### src/rtl/ifu_fetch.sv
// ifu_fetch: holds the PC, fetches instruction words from a variable-latency
// instruction memory over a req/ready handshake, presents each word to the
// decoder and steps the PC (sequential, beq or j) when the datapath advances.
module ifu_fetch #(
   parameter logic [31:0] RESET_PC = 32'h0000_3000,
   parameter int          CNT_W    = 32
) (
   input  logic             clk,
   input  logic             rst,
   input  logic [1:0]       npc_jmp,
   input  logic             zero,
   input  logic             advance,
   output logic             imem_req,
   output logic [31:0]      imem_addr,
   input  logic [31:0]      imem_rdata,
   input  logic             imem_ready,
   output logic [31:0]      instruction,
   output logic             instr_valid,
   output logic [31:0]      pc,
   output logic [31:0]      pc_plus4,
   output logic [CNT_W-1:0] retired
);

   typedef enum logic [1:0] {
      IDLE  = 2'd0,
      FETCH = 2'd1,
      ISSUE = 2'd2
   } state_t;

   state_t      state;
   logic [31:0] next_pc;
   logic [31:0] br_offset;

   // The fetch address is always the PC of the instruction being fetched.
   assign imem_addr = pc;
   assign pc_plus4  = pc + 32'd4;

   // beq offset: sign-extended word offset, scaled to bytes.
   assign br_offset = {{14{instruction[15]}}, instruction[15:0], 2'b00};

   // Next-PC select from the decoder; the reserved encoding behaves as sequential.
   always_comb begin
      // NOTE: next_pc gets a default before the case so every path assigns it
      // and no latch is inferred.
      next_pc = pc_plus4;
      case (npc_jmp)
         2'b01:   if (zero) next_pc = pc_plus4 + br_offset;
         2'b10:   next_pc = {pc_plus4[31:28], instruction[25:0], 2'b00};
         default: next_pc = pc_plus4;
      endcase
   end

   // Fetch sequencer: IDLE leaves reset, FETCH waits for memory, ISSUE waits for advance.
   always_ff @(posedge clk or posedge rst) begin
      if (rst) begin
         state       <= IDLE;
         pc          <= RESET_PC;
         instruction <= 32'h0;
         instr_valid <= 1'b0;
         imem_req    <= 1'b0;
         retired     <= '0;
      end else begin
         // NOTE: all state here uses non-blocking assignments so every register
         // samples the pre-edge values, independent of statement order.
         case (state)
            IDLE: begin
               imem_req <= 1'b1;
               state    <= FETCH;
            end
            FETCH: begin
               // advance is ignored here; only the memory response moves us on.
               if (imem_ready) begin
                  instruction <= imem_rdata;
                  instr_valid <= 1'b1;
                  imem_req    <= 1'b0;
                  state       <= ISSUE;
               end
            end
            ISSUE: begin
               // imem_ready is ignored here; the word is held until advance.
               if (advance) begin
                  pc          <= next_pc;
                  instr_valid <= 1'b0;
                  retired     <= retired + CNT_W'(1);
                  imem_req    <= 1'b1;
                  state       <= FETCH;
               end
            end
            default: begin
               imem_req    <= 1'b0;
               instr_valid <= 1'b0;
               state       <= IDLE;
            end
         endcase
      end
   end

endmodule

### config.mk
export PLATFORM = asap7
export DESIGN_NAME = ifu_fetch
export DESIGN_NICKNAME = d
export VERILOG_FILES = /design/src/rtl/ifu_fetch.sv
export SDC_FILE = /design/constraint.sdc
export NUM_CORES = 1
export LEC_CHECK = 0
export ABC_AREA = 1
export BUFFER_PORTS_ARGS = -buffer_cell BUFx2_ASAP7_75t_R
export CAP_MARGIN = 20
export CELL_PAD_IN_SITES_DETAIL_PLACEMENT = 1
export CELL_PAD_IN_SITES_GLOBAL_PLACEMENT = 2
export CORE_MARGIN = 1.5
export CORE_UTILIZATION = 39
export CORNER = BC
export CTS_CLUSTER_SIZE = 10
export DETAILED_ROUTE_END_ITERATION = 10
export GPL_TIMING_DRIVEN = 0
export PLACE_DENSITY = 0.92
export SLEW_MARGIN = 10
export SYNTH_ARGS = -nofsm -noshare
export SYNTH_HDL_FRONTEND = slang
export SYNTH_SLANG_ARGS = --single-unit
### constraint.sdc
# times in ps, capacitances in fF
create_clock -name clk -period 1010 [get_ports clk]
set_input_delay 101 -clock clk [delete_from_list [all_inputs] [get_ports clk]]
set_output_delay 101 -clock clk [all_outputs]
set_load 0.5 [all_outputs]
==> metrics.txt, run 1 <==
status finished clean; critical path fanouts, max 10; Fmax achieved ~2400 MHz; Final Hold Fails 0; Ys Warns 1; # setup viols final 0; largest net degree at the start of global routing 54; Post-Route Skew 5.039 ps; Placed Area roughly 160 um^2; Tmin final 417.8 ps; WL/cell 2.458 um; vias per inst 6.828; power density cells 9522 mW/mm^2; worst r2r path cells 16; die area roughly 460 um^2; drt pass-1 iters 4; Mapped Cells 1135; max_slew headroom between 60% and 70%; CORE AREA 340.1 um^2; Setup CP Type flop to output pin; max-cap violations 0; Initial Util around 39%; root buffer cell BUFx4; global-route wire length before repair a little under 6000 um; detailed-route via count approximately 11000; final wirelength a little under 4000 um; CTS tree done; final setup TNS 0 ps; final global-route overflow total 0; share of cells above drive strength 1 29.94%; crit path launch type flop; GP Congestion roughly 0.59; worst skew pair latency 52 ps; kind of end point of the critical path output pin; ANT nets after route 0; TritonCTS Buffers 9; fin area ~160 um^2; DRT iter0 DRCs between 150 and 200; vias in the first global route 10230; cell area after synthesis 134.2 um^2; Residual DRC 0; IO buf count just under 200; Min-Delay Endpoint instr_valid; row cnt roughly 70; fin nets about 1500; # H-tree levels 3; Max Slew Vio Count 0; Die Y 21.55 um; unrepaired setup endpoints after global routing no; Die Span X between 20 and 25 um; Pleak between 80 and 90 nW; area delta synth->final 18.54%; Total Routing Usage GR 10.12%; Worst Min Path Start instr_valid; Reg clk slew, reported paths approximately 22 ps; reg-to-reg endpoint imem_addr[21]; post-CTS setup buffers 0; Hold Path Class flop to flop; n_diodes 0; Mean Syn Cell Area 0.1183 um^2; crit path DAT between 300 and 400 ps; Synth cell types 34; reg2reg start imem_addr[2]; reg2reg setup slack 612 ps; register bit total from synthesis 97; io pins roughly 200; fin crit share 41.37%; Power Total ~0.0015 W; Worst EP required roughly 910 ps; clock tree buffer depth 2; Hold Path Depth 2; Peak VDD IR between 1500 and 2000 uV; CTS Sinks 97; launch point of the worst path imem_addr[2]; Least-Margin Pin Slew ~130 ps; register area share after synthesis 27.39%; # hold bufs at CTS 0; post-CTS sizing 0; Final HPWL DP around 3300 um
how the worst max path moves through the flow:
stage / to / slack, ps / cells past startpoint
after global placement: imem_addr[13] / 565 / 2
after CTS: pc_plus4[24] / 593 / 8
after floorplan: imem_addr[12] / 654 / 1
final: pc_plus4[24] / 592 / 8
after detailed placement: imem_addr[21] / 624 / 16
after global routing: pc_plus4[24] / 579 / 8
report_power, final:
part | internal [W] | switching [W] | total (W)
logic | 0.000480 | 0.000673 | 0.00115
registers | 0.000206 | 0.0000618 | 0.000268
clock network | 0.0000399 | 0.0000537 | 0.0000936
total | 0.000726 | 0.000789 | 0.00152
worst max-delay path: stages, from the launching register on:
cell         delay, ps
DFFASRHQNx1         61
NOR2x2              25
NAND2x2             24
NOR3x2              36
NAND3x1             35
OAI21x1             16
NAND2x1             19
INVx1               20
BUFx2               19
per-layer routing:
layer  vias up  share of wire [%]  GRT usage, %  wire length (um)
M7           -                  0             0                 0
M6           0                  0             0                 0
M5           0                3.1         1.963               120
M4         151                8.7         2.748               339
M3         565                 50         21.32              1939
M2        6002                 38         22.98              1489
M1        4084                  -             -                 -
cells in the final DEF, fill, tap and decap left out, types with 4 or more instances in the layout:
master / instances
AND2x2: 20
MAJx2: 4
AND3x1: 29
AOI21x1: 69
NAND2x2: 8
AO21x1: 74
OA21x2: 33
INVx1: 206
DFFASRHQNx1: 97
OA22x2: 9
OAI21x1: 77
AND4x1: 11
XOR2x2: 70
TIEHIx1: 97
AOI221x1: 10
BUFx4: 9
NAND3x1: 25
INVx2: 4
AO221x1: 15
NAND2x1: 115
NOR2x1: 161
BUFx2: 261
NOR3x1: 8
TIELOx1: 6
layout make-up:
cell class / instances / area, um^2
plain buffers: 68 / 4.957
fillers: 2468 / 180.9
inverters: 211 / 9.317
multi-input cells: 757 / 83.14
tie cells: 103 / 4.505
clock inverters: 4 / 0.5832
clock buffers: 12 / 1.502
flip-flops and latches: 97 / 36.77
repair buffers: 194 / 14.39
well taps: 136 / 3.966
cell families (layout without fill, tap and decap cells):
family	Yosys count	count (layout)	share of synthesized area (%)
simple gates	387	387	27.85
compound gates	291	291	24.64
buf+inv	279	489	10.61
flops	97	97	27.39
xor+xnor	73	73	8.743
fa+ha+maj	6	6	0.6951
other cells	2	103	0.06517
synth_stat cells:
cell	count	area, um^2
OAI21x1	77	8.981
AOI221x1	10	2.041
NAND2x1	115	10.06
XNOR2x2	1	0.1604
FAx1	2	0.4082
NAND3x1	25	4.010
INVx2	4	0.2333
OR4x1	2	0.2041
AND2x2	20	1.750
XOR2x1	2	0.3499
DFFASRHQNx1	97	36.77
AOI22x1	3	0.4374
AND4x1	11	1.123
OA21x2	33	3.368
TIEHIx1	1	0.04374
AOI21x1	69	8.048
AO21x1	74	6.474
AND5x1	2	0.2333
NOR2x2	3	0.4374
OR5x1	1	0.1166
AO221x1	15	2.187
OA22x2	9	1.312
BUFx2	68	4.957
XOR2x2	70	11.23
NOR3x1	8	1.283
TIELOx1	1	0.04374
MAJx2	4	0.5249
INVx1	207	9.054
NOR2x1	161	14.08
AO31x2	1	0.2333
AND3x1	29	2.537
NAND2x2	8	1.166
OR3x1	1	0.08748
NOR3x2	1	0.2916
state kept, by name, indices dropped and copies added (netlist names):
signal and count:
imem_addr 30, instr_valid 1, instruction 32, retired 32, state 2
metrics by stage:
step / hold WS (ps) / setup slack [ps] / instances / utilization (%)
after detailed placement: 46.67 / 624.3 / 1566 / 46.18
final: 46.84 / 592.2 / 1582 / 46.79
after global placement: 46.70 / 564.6 / 1565 / 46.08
after floorplan: 44.77 / 654.1 / 1236 / -
after CTS: 47.24 / 592.7 / 1582 / 46.79
after global routing: 48.85 / 578.7 / 1582 / 46.79
(Power assumes the default switching activity.)
==> run 2, diff against run 1 <==
--- a/config.mk
+++ b/config.mk
@@ -11,12 +11,12 @@
 export CELL_PAD_IN_SITES_DETAIL_PLACEMENT = 1
 export CELL_PAD_IN_SITES_GLOBAL_PLACEMENT = 2
 export CORE_MARGIN = 1.5
-export CORE_UTILIZATION = 39
+export CORE_UTILIZATION = 32
 export CORNER = BC
 export CTS_CLUSTER_SIZE = 10
 export DETAILED_ROUTE_END_ITERATION = 10
 export GPL_TIMING_DRIVEN = 0
-export PLACE_DENSITY = 0.92
+export PLACE_DENSITY = 0.82
 export SLEW_MARGIN = 10
 export SYNTH_ARGS = -nofsm -noshare
 export SYNTH_HDL_FRONTEND = slang
==> constraint.sdc (replaced) <==
# times in ps, capacitances in fF
create_clock -name clk -period 375 [get_ports clk]
set_input_delay 37.5 -clock clk [delete_from_list [all_inputs] [get_ports clk]]
set_output_delay 37.5 -clock clk [all_outputs]
set_load 0.5 [all_outputs]
==> metrics.txt, run 2 (synthesis gave the netlist of run 1 again) <==
Max Slew Vio Count 0 (unchanged); Hold WS 4.214 ps (-42.62 ps); Total Routing Usage GR 8.885% (-1.2 points); GP Congestion 0.5903 (+0.20%); Final HPWL DP 3463 um (+5.2%); M4 WL post-DR 276 um (-19%); IO buf count 193 (unchanged); TritonCTS Buffers 9 (unchanged); largest net degree at the start of global routing 50 (-7.4%); Power Total 0.004123 W (+170%); most frequent cells in the layout 293 x BUFx2, 206 x INVx1, 159 x NOR2x1; Util after Layout 39.41% (-7.4 points); power density cells 25240 mW/mm^2 (+170%); critical path fanouts, max 6 (-4); Residual DRC 0 (unchanged); kind of end point of the critical path flop; CORE AREA 414.4 um^2 (+22%); crit path DAT 404 ps (+87 ps); unrepaired setup endpoints after global routing yes; die area 551.4 um^2 (+19%); wl on M2 1583 um (+6.3%); vias in the first global route 10440 (+2.0%); routed wl M3 2112 um (+8.9%); Reg clk slew, reported paths 26 ps (+4 ps); max_slew headroom 60.01% (-0.35 points); final wirelength 4130 um (+6.2%); Setup CP Type flop to flop; max-cap violations 0 (unchanged); io pins 201 (unchanged); Hold Path Class input pin to asynchronous set/reset pin; Final Hold Fails 0 (unchanged); Least-Margin Pin Slew 128.0 ps (+1.123 ps); detailed-route via count 11040 (+2.2%); Tmin final 365.5 ps; DRT iter0 DRCs 230 (+20%); most common cell after layout, fill and taps aside BUFx2; Post-Route Skew 6.172 ps (+1.133 ps); status finished clean; CTS Sinks 97 (unchanged); worst skew pair latency 54 ps (+2 ps); row cnt 75 (+10%); Worst EP required 413 ps (-496 ps); final global-route overflow total 0 (unchanged); global-route wire length before repair 6126 um (+4.8%); ANT nets after route 0 (unchanged); root buffer cell BUFx4; # setup viols final 0 (unchanged); area delta synth->final 21.68%; CTS tree done; drt pass-1 iters 4 (unchanged); fin crit share approximately 97%; Pleak 86.08 nW (+3.8%); Die Span X 23.48 um (+9.0%); crit path launch type flop; clock tree buffer depth 2 (unchanged); Die Y 23.48 um (+9.0%); share of cells above drive strength 1 32.31% (+2.4 points); fin nets 1528 (+3.1%); n_diodes 0 (unchanged); vias per inst 6.725 (-1.5%); final setup TNS 0 ps (unchanged); WL/cell 2.515 um (+2.3%); # H-tree levels 3 (unchanged); Peak VDD IR 4244 uV (+150%); Initial Util 32.39% (-7.1 points); Fmax achieved 2736 MHz
-- run 2: cell count changes in the layout (fill, tap and decap cells not counted), sizes merged --
cell,previous run,this run
CKINVDC,1,2
BUF,274,318
INV,214,215
-- run 2: metrics by stage --
| step | cells | worst slack [ps] | instance area (um^2) |
|---|---|---|---|
| after global placement | 1579 | -13.69 | 157.1 |
| after floorplan | 1236 | 28.79 | 138.7 |
| final | 1642 | 9.544 | 163.3 |
| after detailed placement | 1580 | -13.20 | 157.4 |
| after CTS | 1631 | 4.044 | 162.3 |
| after global routing | 1642 | -1.153 | 163.3 |
-- run 2: what timing repair did --
item | CTS | global route
pin swaps | 1 | 3
endpoints found under the hold margin | 32 | 0
gates resized for setup | 1 | 2
cloned | 0 | 0
hold buffers | 32 | 0
setup endpoints to repair | 12 | 6
setup buffers | 3 | 11
-- run 2: report_power, final --
part           leakage [nW]  internal [W]  switching [W]
sequential             11.1      0.000555       0.000162
combinational          73.7       0.00132        0.00185
clock                  1.29     0.0000827       0.000157
-- run 2: cell type report --
type                            count  area [um^2]
Inverter                          211        9.317
Sequential cell                    97        36.77
Clock buffer                       10        1.094
Timing Repair Buffer              240        18.01
Clock inverter                      6        1.006
Tie cell                          103        4.505
Tap cell                          150        4.374
Fill cell                        2760        251.1
Multi-Input combinational cell    757        83.31
Buffer                             68        4.957
-- run 2: layer usage --
| metal | share of wire [%] | GRT usage (%) |
|---|---|---|
| M6 | 0 | 0 |
| M2 | 38 | 19.14 |
| M4 | 6.7 | 2.413 |
| M7 | 0 | 0 |
| M3 | 51 | 19.24 |
| M5 | 3.8 | 2.209 |
-- run 2: final timing paths --
check | start | endpoint | slack (ps) | cells past startpoint
max | imem_addr[7] | imem_addr[22] | 10 | 15
min | rst | retired[26] | 4 | 2
max reg2reg | imem_addr[7] | imem_addr[22] | 10 | 15
min reg2reg | imem_addr[30] | imem_addr[30] | 49 | 2
max in group asynchronous | rst | instruction[31] | 282 | 3
min in group clk | imem_rdata[9] | instruction[9] | 5 | 3
-- run 2: worst max-delay path: stages, from the launching register on --
cell and delay (ps):
DFFASRHQNx1 58, NOR2x1 22, NAND2x2 19, NOR3x2 28, BUFx3 24, NOR2x1 21, XOR2x2 36, NOR2x1 17
AOI21x1 13, OAI21x1 17, INVx1 16, NOR2x1 16, NOR2x1 16, XOR2x1 21, OAI21x1 10, AOI21x1 10
==> run 3, diff against run 2 <==
--- a/config.mk
+++ b/config.mk
@@ -11,12 +11,12 @@
 export CELL_PAD_IN_SITES_DETAIL_PLACEMENT = 1
 export CELL_PAD_IN_SITES_GLOBAL_PLACEMENT = 2
 export CORE_MARGIN = 1.5
-export CORE_UTILIZATION = 32
+export CORE_UTILIZATION = 39
 export CORNER = BC
 export CTS_CLUSTER_SIZE = 10
 export DETAILED_ROUTE_END_ITERATION = 10
 export GPL_TIMING_DRIVEN = 0
-export PLACE_DENSITY = 0.82
+export PLACE_DENSITY = 0.92
 export SLEW_MARGIN = 10
 export SYNTH_ARGS = -nofsm -noshare
 export SYNTH_HDL_FRONTEND = slang
==> constraint.sdc (replaced) <==
# times in ps, capacitances in fF
create_clock -name clk -period 440 [get_ports clk]
set_input_delay 44 -clock clk [delete_from_list [all_inputs] [get_ports clk]]
set_output_delay 44 -clock clk [all_outputs]
set_load 0.5 [all_outputs]
==> metrics.txt, run 3 (synthesis gave the netlist of run 1 again) <==
Total Routing Usage GR 10.13% (+1.2 points); detailed-route via count 10990 (-0.53%); Pleak 83.83 nW (-2.6%); row cnt 68 (-9.3%); Setup CP Type flop to flop; crit path launch type flop; Max Slew Vio Count 0 (unchanged); vias per inst 6.857 (+2.0%); fin nets 1502 (-1.7%); die area 464.5 um^2 (-16%); placed cells 1566 (-0.89%); Fill cells 2478 (-10%); Fmax achieved 2510 MHz (-8.3%); # H-tree levels 3 (unchanged); worst skew pair latency 53 ps (-2 ps); share of cells above drive strength 1 30.90% (-1.4 points); CORE AREA 340.1 um^2 (-18%); Initial Util 39.47% (+7.1 points); Post-Route Skew 4.932 ps (-1.240 ps); Die Y 21.55 um (-8.2%); Hold Path Class input pin to flop; GP Congestion 0.5891 (-0.20%); fin crit share 90.54% (-6.9 points); Final Hold Fails 0 (unchanged); IO buf count 193 (unchanged); CTS tree done; Worst EP required 477 ps (+64 ps); root buffer cell BUFx4; largest net degree at the start of global routing 54 (+8.0%); io pins 201 (unchanged); crit path DAT 436 ps (+32 ps); drt pass-1 iters 4 (unchanged); Residual DRC 0 (unchanged); Least-Margin Pin Slew 141.6 ps (+13.59 ps); CTS Sinks 97 (unchanged); worst r2r path cells 16 (+1); clock tree buffer depth 2 (unchanged); Post-Place Worst Slack 54.28 ps (+67.49 ps); final wirelength 3923 um (-5.0%); area delta synth->final 19.63%; Tmin final 398.4 ps (+32.91 ps); max_slew headroom 55.76% (-4.2 points); DRT iter0 DRCs 189 (-18%); max-cap violations 0 (unchanged); fin area 160.6 um^2 (-1.7%); power density cells 21710 mW/mm^2 (-14%); Peak VDD IR 3925 uV (-7.5%); most common cell after layout, fill and taps aside BUFx2; Hold WS 3.357 ps (-0.8570 ps); vias in the first global route 10260 (-1.8%); Die Span X 21.55 um (-8.2%); Placed Area 157.0 um^2 (-0.26%); status finished clean; Non-Filler Instances 1602 (-2.4%); kind of end point of the critical path flop; final setup TNS 0 ps (unchanged); final global-route overflow total 0 (unchanged); critical path fanouts, max 10 (+4); TritonCTS Buffers 9 (unchanged); n_diodes 0 (unchanged); Final HPWL DP 3292 um (-4.9%); Hold Path Depth 2; WL/cell 2.449 um (-2.6%); unrepaired setup endpoints after global routing no; most frequent cells in the layout 281 x BUFx2, 206 x INVx1, 161 x NOR2x1; Reg clk slew, reported paths 22 ps (-4 ps); global-route wire length before repair 5851 um (-4.5%); ANT nets after route 0 (unchanged); setup slack after layout 41.63 ps (+32.09 ps); # setup viols final 0 (unchanged)
==> run 3: changes by cell type in the layout (fill, tap and decap cells not counted), sizes merged <==
| cell | change |
|---|---|
| BUF | -24 |
| INV | -1 |
| CKINVDC | -1 |
==> run 3: final cells by class <==
type	instances	area [um^2]	area share (%)
Timing Repair Buffer	214	15.85	9.869
Tap cell	136	3.966	2.470
Buffer	68	4.957	3.087
Multi-Input combinational cell	757	83.14	51.77
Inverter	211	9.317	5.802
Clock inverter	4	0.5832	0.3632
Clock buffer	12	1.502	0.9352
Tie cell	103	4.505	2.806
Sequential cell	97	36.77	22.90
==> run 3: report_power, final <==
part | switching, W | internal (W)
registers | 0.000142 | 0.000473
logic | 0.00155 | 0.00111
clock network | 0.000124 | 0.0000916
==> run 3: metal layers <==
metal / wire length (um) / vias up / GRT usage (%)
M1: - / 4124 / -
M7: 0 / - / 0
M3: 1949 / 600 / 21.37
M2: 1502 / 6109 / 23.01
M6: 0 / 0 / 0
M5: 135 / 0 / 1.963
M4: 335 / 152 / 2.731
==> run 3: worst paths after layout <==
path                       slack [ps]           start         endpoint
setup / recovery                   42    imem_addr[2]    imem_addr[21]
hold / removal                      3  imem_rdata[27]  instruction[27]
setup reg to reg                   42    imem_addr[2]    imem_addr[21]
hold reg to reg                    47     instr_valid      instr_valid
max in group asynchronous         334             rst  instruction[26]
min in group asynchronous          13             rst      retired[25]
==> run 3: timing repair <==
| item | 4_1_cts | 5_1_grt |
|---|---|---|
| hold endpoints to repair | 3 | 17 |
| resized for setup | 0 | 0 |
| hold buffers | 3 | 17 |
| setup buffers | 0 | 0 |
==> run 3: metrics by stage <==
stage / power [W] / utilization [%]
floorplan: 0.002725 / -
global placement: 0.003255 / 46.08
CTS: 0.003498 / 46.86
finish: 0.003486 / 47.22
global route: 0.003637 / 47.22
detailed placement: 0.003281 / 46.18
==> run 3: worst max-delay path, cell delays in order, from the launching register on <==
cell and delay (ps):
DFFASRHQNx1 61, NOR2x2 25, NAND2x2 23, NOR3x2 36, NAND2x1 36, NAND2x1 16, AOI21x1 17, NOR2x1 24
NAND2x1 25, NOR2x1 20, INVx1 11, NOR2x1 10, NAND2x1 14, NAND2x1 10, XOR2x2 26, OAI21x1 9
AOI21x1 10
